**src/rtl/slack_update.sv**
```systemverilog
`default_nettype none
// ============================================================================
// Module   : slack_update
// Brief    : ADMM slack (projection) stage. Serially computes
//              z[i] = clamp(u[i] + y[i], u_min[i], u_max[i])  (control)
//              v[j] = clamp(x[j] + g[j], x_min[j], x_max[j])  (state)
//            with a single adder/clamp datapath and a start/done handshake.
//            Results are published to z_out / v_out atomically on done.
// Options  : SLACK_UPDATE_ACTIVE_MASK_EN adds active_u / active_x outputs
//            that flag which elements were clamped.
// Revision : 1.0 - initial release
// ============================================================================
module slack_update #(
    parameter int STATE_DIM   = 12,
    parameter int CONTROL_DIM = 4,
    parameter int W           = 16
) (
    input  logic                         clk,
    input  logic                         reset,
    input  logic                         start,
    input  logic [CONTROL_DIM*W-1:0]     u_k,
    input  logic [CONTROL_DIM*W-1:0]     y_k,
    input  logic [CONTROL_DIM*W-1:0]     u_min,
    input  logic [CONTROL_DIM*W-1:0]     u_max,
    input  logic [STATE_DIM*W-1:0]       x_k,
    input  logic [STATE_DIM*W-1:0]       g_k,
    input  logic [STATE_DIM*W-1:0]       x_min,
    input  logic [STATE_DIM*W-1:0]       x_max,
    output logic [CONTROL_DIM*W-1:0]     z_out,
    output logic [STATE_DIM*W-1:0]       v_out,
`ifdef SLACK_UPDATE_ACTIVE_MASK_EN
    output logic [CONTROL_DIM-1:0]       active_u,
    output logic [STATE_DIM-1:0]         active_x,
`endif
    output logic                         busy,
    output logic                         done
);

    localparam int c_MAX_DIM = (STATE_DIM > CONTROL_DIM) ? STATE_DIM : CONTROL_DIM;
    localparam int c_IDX_W   = (c_MAX_DIM > 1) ? $clog2(c_MAX_DIM) : 1;

    localparam logic [1:0] c_S_IDLE  = 2'd0;
    localparam logic [1:0] c_S_CTRL  = 2'd1;
    localparam logic [1:0] c_S_STATE = 2'd2;
    localparam logic [1:0] c_S_DONE  = 2'd3;

    logic [1:0]               r_state;
    logic [1:0]               w_next_state;
    logic [c_IDX_W-1:0]       r_idx;
    logic                     r_done;

    // Input snapshot taken at start acceptance
    logic [CONTROL_DIM*W-1:0] r_u;
    logic [CONTROL_DIM*W-1:0] r_y;
    logic [CONTROL_DIM*W-1:0] r_umin;
    logic [CONTROL_DIM*W-1:0] r_umax;
    logic [STATE_DIM*W-1:0]   r_x;
    logic [STATE_DIM*W-1:0]   r_g;
    logic [STATE_DIM*W-1:0]   r_xmin;
    logic [STATE_DIM*W-1:0]   r_xmax;

    // Results being built up; only copied to the outputs in DONE
    logic [CONTROL_DIM*W-1:0] r_z_sh;
    logic [STATE_DIM*W-1:0]   r_v_sh;

    logic                     w_accept;
    logic                     w_last_ctrl;
    logic                     w_last_state;

    logic [W-1:0]             w_a;
    logic [W-1:0]             w_b;
    logic [W-1:0]             w_lo;
    logic [W-1:0]             w_hi;
    logic signed [W:0]        w_sum;
    logic signed [W:0]        w_lo_x;
    logic signed [W:0]        w_hi_x;
    logic signed [W:0]        w_min;
    logic [W-1:0]             w_res;

    // A start arriving in the done cycle is still "while busy" and is dropped
    assign w_accept     = (r_state == c_S_IDLE) && start && !r_done;
    assign w_last_ctrl  = (r_idx == c_IDX_W'(CONTROL_DIM - 1));
    assign w_last_state = (r_idx == c_IDX_W'(STATE_DIM - 1));

    assign busy = (r_state != c_S_IDLE) || r_done;
    assign done = r_done;

    // State register
    always_ff @(posedge clk) begin
        if (reset) begin
            r_state <= c_S_IDLE;
        end else begin
            r_state <= w_next_state;
        end
    end

    // Next-state logic: control pass, then state pass, then publish
    always_comb begin
        w_next_state = r_state;
        case (r_state)
            c_S_IDLE:  if (w_accept)     w_next_state = c_S_CTRL;
            c_S_CTRL:  if (w_last_ctrl)  w_next_state = c_S_STATE;
            c_S_STATE: if (w_last_state) w_next_state = c_S_DONE;
            c_S_DONE:                    w_next_state = c_S_IDLE;
            default:                     w_next_state = c_S_IDLE;
        endcase
    end

    // Operand mux: pick the current element from the control or state snapshot
    always_comb begin
        w_a  = '0;
        w_b  = '0;
        w_lo = '0;
        w_hi = '0;
        if (r_state == c_S_CTRL) begin
            for (int i = 0; i < CONTROL_DIM; i++) begin
                if (r_idx == c_IDX_W'(i)) begin
                    w_a  = r_u[i*W +: W];
                    w_b  = r_y[i*W +: W];
                    w_lo = r_umin[i*W +: W];
                    w_hi = r_umax[i*W +: W];
                end
            end
        end else begin
            for (int j = 0; j < STATE_DIM; j++) begin
                if (r_idx == c_IDX_W'(j)) begin
                    w_a  = r_x[j*W +: W];
                    w_b  = r_g[j*W +: W];
                    w_lo = r_xmin[j*W +: W];
                    w_hi = r_xmax[j*W +: W];
                end
            end
        end
    end

    // One-bit-wider sum cannot wrap; min against hi first, then max against lo,
    // so inverted bounds resolve to lo. The result fits in W bits since it is
    // always one of the W-bit bounds or a sum lying between them.
    assign w_lo_x = $signed({w_lo[W-1], w_lo});
    assign w_hi_x = $signed({w_hi[W-1], w_hi});
    assign w_sum  = $signed({w_a[W-1], w_a}) + $signed({w_b[W-1], w_b});
    assign w_min  = (w_sum > w_hi_x) ? w_hi_x : w_sum;
    assign w_res  = (w_min < w_lo_x) ? w_lo : w_min[W-1:0];

`ifdef SLACK_UPDATE_ACTIVE_MASK_EN
    logic                   w_clamped;
    logic [CONTROL_DIM-1:0] r_mu_sh;
    logic [STATE_DIM-1:0]   r_mx_sh;

    assign w_clamped = (w_sum < w_lo_x) || (w_sum > w_hi_x);
`else
    // No active-set tracking in this build.
`endif

    // Datapath: snapshot, per-element writeback, and atomic publish
    always_ff @(posedge clk) begin
        if (reset) begin
            r_idx  <= '0;
            r_done <= 1'b0;
            r_u    <= '0;
            r_y    <= '0;
            r_umin <= '0;
            r_umax <= '0;
            r_x    <= '0;
            r_g    <= '0;
            r_xmin <= '0;
            r_xmax <= '0;
            r_z_sh <= '0;
            r_v_sh <= '0;
            z_out  <= '0;
            v_out  <= '0;
`ifdef SLACK_UPDATE_ACTIVE_MASK_EN
            r_mu_sh  <= '0;
            r_mx_sh  <= '0;
            active_u <= '0;
            active_x <= '0;
`endif
        end else begin
            r_done <= 1'b0;
            case (r_state)
                c_S_IDLE: begin
                    if (w_accept) begin
                        r_u    <= u_k;
                        r_y    <= y_k;
                        r_umin <= u_min;
                        r_umax <= u_max;
                        r_x    <= x_k;
                        r_g    <= g_k;
                        r_xmin <= x_min;
                        r_xmax <= x_max;
                        r_idx  <= '0;
                    end
                end
                c_S_CTRL: begin
                    for (int i = 0; i < CONTROL_DIM; i++) begin
                        if (r_idx == c_IDX_W'(i)) begin
                            r_z_sh[i*W +: W] <= w_res;
`ifdef SLACK_UPDATE_ACTIVE_MASK_EN
                            r_mu_sh[i] <= w_clamped;
`endif
                        end
                    end
                    r_idx <= w_last_ctrl ? '0 : r_idx + c_IDX_W'(1);
                end
                c_S_STATE: begin
                    for (int j = 0; j < STATE_DIM; j++) begin
                        if (r_idx == c_IDX_W'(j)) begin
                            r_v_sh[j*W +: W] <= w_res;
`ifdef SLACK_UPDATE_ACTIVE_MASK_EN
                            r_mx_sh[j] <= w_clamped;
`endif
                        end
                    end
                    r_idx <= w_last_state ? '0 : r_idx + c_IDX_W'(1);
                end
                c_S_DONE: begin
                    z_out  <= r_z_sh;
                    v_out  <= r_v_sh;
                    r_done <= 1'b1;
`ifdef SLACK_UPDATE_ACTIVE_MASK_EN
                    active_u <= r_mu_sh;
                    active_x <= r_mx_sh;
`endif
                end
                default: r_idx <= '0;
            endcase
        end
    end

endmodule
`default_nettype wire

```
**config.mk**
```make
export PLATFORM = asap7
export DESIGN_NAME = slack_update
export DESIGN_NICKNAME = d
export VERILOG_FILES = /design/src/rtl/slack_update.sv
export SDC_FILE = /design/constraint.sdc
export NUM_CORES = 2
export LEC_CHECK = 0
export BUFFER_PORTS_ARGS = -buffer_cell BUFx4_ASAP7_75t_R
export CAP_MARGIN = 20
export CORE_MARGIN = 1.2
export CORE_UTILIZATION = 40
export CORNER = BC
export CTS_CLUSTER_DIAMETER = 25
export DETAILED_ROUTE_END_ITERATION = 12
export HOLD_SLACK_MARGIN = 15.0
export PLACE_DENSITY = 0.65
export SLEW_MARGIN = 20
export SYNTH_ARGS = -nofsm -noshare
export SYNTH_HDL_FRONTEND = slang
export SYNTH_SLANG_ARGS = --single-unit
```
**constraint.sdc**
```tcl
# times in ps, capacitances in fF
create_clock -name clk -period 1420 [get_ports clk]
set_input_delay 71 -clock clk [delete_from_list [all_inputs] [get_ports clk]]
set_output_delay 71 -clock clk [all_outputs]
set_load 2 [all_outputs]
```
# Word-level counts from Yosys, hierarchy flattened
# Cells that the tools add are included.
classes:
  div: 0
  reduce_logical: 27
  mux: 79
  shift: 0
  n_mul: 0
  add_sub_neg: 2
  magnitude_cmp: 2
  n_eq_ne: 17
  bitwise: 0
op_table:
  columns: ["cell", "n"]
  rows:
  - ["$mux 16", 69]
  - ["$reduce_and 2->1", 18]
  - ["$add 16x16->17", 1]
  - ["$gt 17x16->1", 1]
  - ["$lt 17x16->1", 1]
  - ["$mux 17", 1]
  - ["$eq 4x3->1 const B", 4]
  - ["$eq 4x4->1 const B", 4]
  - ["$mux 4", 3]
  - ["$pmux 4 s3", 1]
  - ["$eq 4x2->1 const B", 2]
  - ["$pmux 2 s4", 1]
  - ["$mux 2", 3]
  - ["$ne 2x2->1 const B", 3]
  - ["$add 4x1->4 const B", 1]
  - ["$eq 2x2->1 const B", 2]
  - ["$eq 4x1->1 const B", 1]
  - ["$logic_not 4->1", 1]
  - ["$reduce_and 3->1", 1]
  - ["$reduce_bool 3->1", 1]
  - ["$eq 2x1->1 const B", 1]
  - ["$logic_and 1x1->1", 2]
  - ["$logic_not 2->1", 1]
  - ["$reduce_bool 2->1", 1]
  - ["other kinds (3)", 3]
word_totals:
  ram_bits: 0
  inputBits: 1027
  latch_bits: 0
  ff_bits: 1543
  out_inout_bits: 258
  mem_bits_ro: 0
  memories: 0

# Longest topological paths before layout
logic_depth:
  word_depth: 19
  depth_mapped: 37

# Worst setup path after synthesis
# No wires, ideal clock.
synth_timing:
  kind: "register to register"
  start: "register r_idx[0]"
  end: "register r_v_sh[11]"
  path_buffers: 5
  path_stages_with_launch: 34
  setup_time_ps: 15.1
  setup_slack_ps: 595.2
  t_required_ps: 1404.9
  period_less_slack_ps: 824.8
  t_arrival_ps: 809.6
  cell_sequence: "DFFHQNx1 > BUFx6f > BUFx4f > AND2x2 > AO21x1 > OA33x2 > OA211x2 > AO21x1 > XNOR2x2 > AND2x2 > AOI211x1 > OA31x2 > OA21x2 > MAJx2 > MAJx2 > FAx1 > INVx1 > XNOR2x2 > OA21x2 > AND3x1 > AND5x1 > AND3x1 > AOI221x1 > BUFx2 > AO221x1 > OA211x2 > MAJx2 > AO221x1 > AO211x2 > AOI21x1 > OA21x2 > BUFx2 > BUFx2 > OA31x2"
synth_between:
  elab_chain_len: 19
  elab_cells_between_ends: 86
  cone_classes: "1 x add/sub; 2 x order compare; 11 x eq/ne; 70 x mux; 2 x reduce/logical"
synth_rtl:
  columns: ["element", "line_no", "source"]
  rows:
  - ["from (decl)", "49", "logic [c_IDX_W-1:0] r_idx;"]
  - ["from (signal assigned)", "203", "r_idx <= w_last_ctrl ? '0 : r_idx + c_IDX_W'(1);"]
  - ["from (signal assigned)", "214", "r_idx <= w_last_state ? '0 : r_idx + c_IDX_W'(1);"]
  - ["$logic_not 4->1", "117, 126, 207", null]
  - ["$mux 16 (12 in a row)", "126", "if (r_idx == c_IDX_W'(j)) begin"]
  - ["$mux 16", "115", "if (r_state == c_S_CTRL) begin"]
  - ["$add 16x16->17", "141", "assign w_sum = $signed({w_a[W-1], w_a}) + $signed({w_b[W-1], w_b});"]
  - ["$gt 17x16->1", "142", "assign w_min = (w_sum > w_hi_x) ? w_hi_x : w_sum;"]
  - ["$mux 17", "142", null]
  - ["$lt 17x16->1", "143", "assign w_res = (w_min < w_lo_x) ? w_lo : w_min[W-1:0];"]
  - ["$mux 16", "143", null]
  - ["to (signal, indexed assignment)", "208", "r_v_sh[j*W +: W] <= w_res;"]
  - ["to (decl)", "64", "logic [STATE_DIM*W-1:0] r_v_sh;"]
# Several ways; a longest one is shown, not always the timed one.
# A chain may end at the register's enable or synchronous reset.

# Worst setup path after layout
layout_timing:
  start: "register r_idx[0]"
  end: "register r_v_sh[24]"
layout_between:
  elab_chain_len: 19
  elab_cells_between_ends: 86
  cone_classes: "1 x add/sub; 2 x order compare; 11 x eq/ne; 70 x mux; 2 x reduce/logical"
layout_rtl:
  columns: ["element", "line_no"]
  rows:
  - ["$logic_not 4->1", "117, 126"]
  - ["$mux 16 (12 in a row)", "126"]
  - ["$mux 16", "115"]
  - ["$add 16x16->17", "141"]
  - ["$gt 17x16->1", "142"]
  - ["$mux 17", "142"]
  - ["$lt 17x16->1", "143"]
  - ["$mux 16", "143"]
# Several ways; a longest one is shown, not always the timed one.

==> results_dict.tcl <==
set metrics [dict create \
    outcome "complete, but fails checks" \
    violations "slew limit" \
    fp.coreArea_mm2 0.002557 \
    syn_area_mm2 0.001029 \
    dr_total_vias 91090 \
    globalplace.congestion 0.6538 \
    hold_end "r_g[191]$_SDFFE_PP0P_" \
    clk_latency_ps 89 \
    cts_buffer_depth 3 \
    hold_path_depth 2 \
    synth-async-reset-ratio_pct 0 \
    final_nets 11000 \
    hold_viol_final 0 \
    critical_path_class "flip-flop to flip-flop" \
    cts_setup_buffers 0 \
    fp.dieH_um 53.11 \
    rr_worst_depth 31 \
    fmax_mhz 786.1 \
    grt_max_degree 222 \
    final-setup-viol-count 0 \
    viasPerCell 8.599 \
    ys.flop_type "DFFHQNx1" \
    antenna_cells 0 \
    clock-sinks 1543 \
    synth_fp_nets 8224 \
    fin_util_pct 52.08 \
    drt-pass1-iter-count 5 \
    final-max-slew-violation-count 78 \
    p_per_area_mw_per_mm2 3451 \
    io_pins 1285 \
    cp_max_fo 47 \
    area_growth_pct 29.47 \
    cts_max_level 3 \
    avgSynthCellArea_um2 0.1430 \
    grt_overflow 0 \
    wl_per_cell_um 3.840 \
    cpPeakStageDelay_ps 125 \
    postSynthCellCount 7195 \
    timing.final.crit_period_ps 1272 \
    grt_pass1_vias 75590 \
    route.detailed.drc 0 \
    final-seq-area_um2 450.0 \
    reg2reg_slack_ps 148 \
    reg2reg_from "r_idx[0]$_SDFFE_PP0P_" \
    drv_cap 0 \
    track_usage_pct 16.14 \
    start_util_pct 40.23 \
    crit_slowest_cell "NAND2x1" \
    yosysUniqueCellTypes 54 \
    numPortBuffers 1284 \
    min_from "g_k[191]" \
    slew_headroom_pct -12.48 \
    critical_path_required_ps 1489 \
    ir_worst_vdd_mv 1.889 \
    drive_above_1_share_pct 58.69 \
    ant_nets 0 \
    fp.dieW_um 53.11 \
    grt_pass1_wl_um 53920 \
    cts_root_buffer "BUFx16f" \
    power_leakage_nw 881.7 \
    startpoint_type "flip-flop" \
    r2r_end "r_v_sh[24]$_SDFFE_PP0P_" \
    drt_iter0_drc 3274 \
    drt_wl_total_um 40680 \
    hold_path_class "input pin to flip-flop" \
    synth_seq_cells 1543 \
    rsz0062_at_grt "false" \
    cts.clk_slew.worst_paths_ps 15 \
    final.fill_count 11620 \
    seq_area_frac_synth_pct 43.74 \
    worst_pin_slew_ps 359.9 \
    dp_hpwl_um 29650 \
    cts_buffers 83 \
    worstPathArrival_ps 1341 \
    fin_tns_setup_ps 0 \
    startpoint "r_idx[0]$_SDFFE_PP0P_" \
    critPathCaptureType "flip-flop" \
    row_count 187 \
    cts_tree "built" \
    fin_skew_ps 15.71 \
    finalCritPeriodShare_pct 89.58 \
    yosys_warnings 1 \
    finalPower_w 0.004597 \
    dieArea_mm2 0.002821 \
    multi_input_area_um2 509.3 \
]
-- report_power, final --
group	leakage [nW]	switching, W	total, W	internal (W)
clock	48.5	0.000642	0.00160	0.000959
combinational	583	0.000575	0.00114	0.000565
sequential	250	0.0000959	0.00186	0.00176
-- routing by layer --
| metal | up-vias | share of wire, % | wire length (um) | GRT usage (%) |
|---|---|---|---|---|
| M1 | 31490 | - | - | - |
| M2 | 49390 | 34 | 13830 | 36.33 |
| M3 | 8890 | 45 | 18290 | 29.90 |
| M4 | 1298 | 16 | 6398 | 7.890 |
| M5 | 28 | 5.3 | 2138 | 5.461 |
| M6 | 4 | 0.037 | 15 | 0 |
| M7 | - | 0.0074 | 3 | 0 |
-- layout by cell type (no fill, tap or decap), types with 109 or more instances in the layout --
cell type	count
DFFHQNx1	1539
NAND2x1	1353
AOI21x1	144
OA31x2	119
OA211x2	1490
AND2x2	139
INVx1	331
OA22x2	213
BUFx2	2050
AO21x1	183
NOR2x1	109
BUFx4	1283
-- final cells by class --
type | count | area share (%)
clock buffer | 122 | 3.352
clock inverter | 28 | 0.3569
inverter | 337 | 1.118
multi-input combinational | 4599 | 38.24
sequential | 1543 | 33.79
tap | 563 | 1.233
timing repair buffer | 3402 | 21.92
-- state kept, by name, summed over array words and instances (netlist names), 4 cells and up --
| register | cells |
|---|---|
| r_g | 192 |
| r_y | 64 |
| r_z_sh | 64 |
| v_out | 192 |
| r_x | 192 |
| r_idx | 4 |
| r_xmin | 192 |
| r_v_sh | 192 |
| r_u | 64 |
| r_umax | 64 |
| r_xmax | 192 |
| z_out | 64 |
| r_umin | 64 |
-- worst max-delay path, delay by kind of cell, from the launching register on --
family,cells,cell delay (ps)
adders and majority gates,3,130
DFF,1,104
xor gates and xnor gates,2,50
buffers and inverters,5,192
and+or+nand+nor,7,293
AOI/OAI and AO/OA,14,442
-- synthesized netlist by cell type, drive strengths merged (82+ instances only) --
cell type     n  area share, %
BUF         716            5.3
NAND2      1367             12
AO21        189            1.6
AND2        141            1.2
NOR2        112           0.96
INV         337            1.4
OR3         103           0.88
OA31        119            2.5
OA22        213            3.0
AOI21       144            1.6
DFFHQN     1543             44
OA21         82           0.81
OR2          84           0.71
OA211      1490             17
-- stage by stage --
step	setup WS (ps)	hold WS [ps]	area, um2	cells
after floorplan	595.2	45.54	1029	7195
after global placement	194.9	47.07	1128	8385
after detailed placement	198.5	47.04	1129	8389
after CTS	196.2	-4.652	1303	10250
after global routing	141.3	14.70	1332	10590
final	147.9	21.43	1332	10590
-- worst max-delay path by stage --
stage | endpoint | depth (start not counted) | slack, ps
finish | r_v_sh[24]$_SDFFE_PP0P_ | 31 | 148
global route | r_v_sh[8]$_SDFFE_PP0P_ | 31 | 141
CTS | r_v_sh[32]$_SDFFE_PP0P_ | 28 | 196
detailed placement | r_v_sh[32]$_SDFFE_PP0P_ | 28 | 198
global placement | r_z_sh[24]$_SDFFE_PP0P_ | 29 | 195
floorplan | r_v_sh[11]$_SDFFE_PP0P_ | 33 | 595
-- cells by family (layout without fill, tap and decap cells) --
logic type                 count (synthesis)  count (layout)  synth area share [%]
AOI/OAI and AO/OA                       2569            2569                 31.42
xor gates and xnor gates                  47              47                0.7370
adders and majority gates                 18              18                0.2438
buffers and inverters                   1053            3889                 6.777
DFF                                     1543            1543                 43.74
and+or+nand+nor                         1965            1965                 17.09
-- repair_timing --
action	in CTS	in global routing
hold endpoints to repair	1016	291
gates resized for setup	0	0
hold buffers	1709	331
Power figures use the tool's default switching activity.
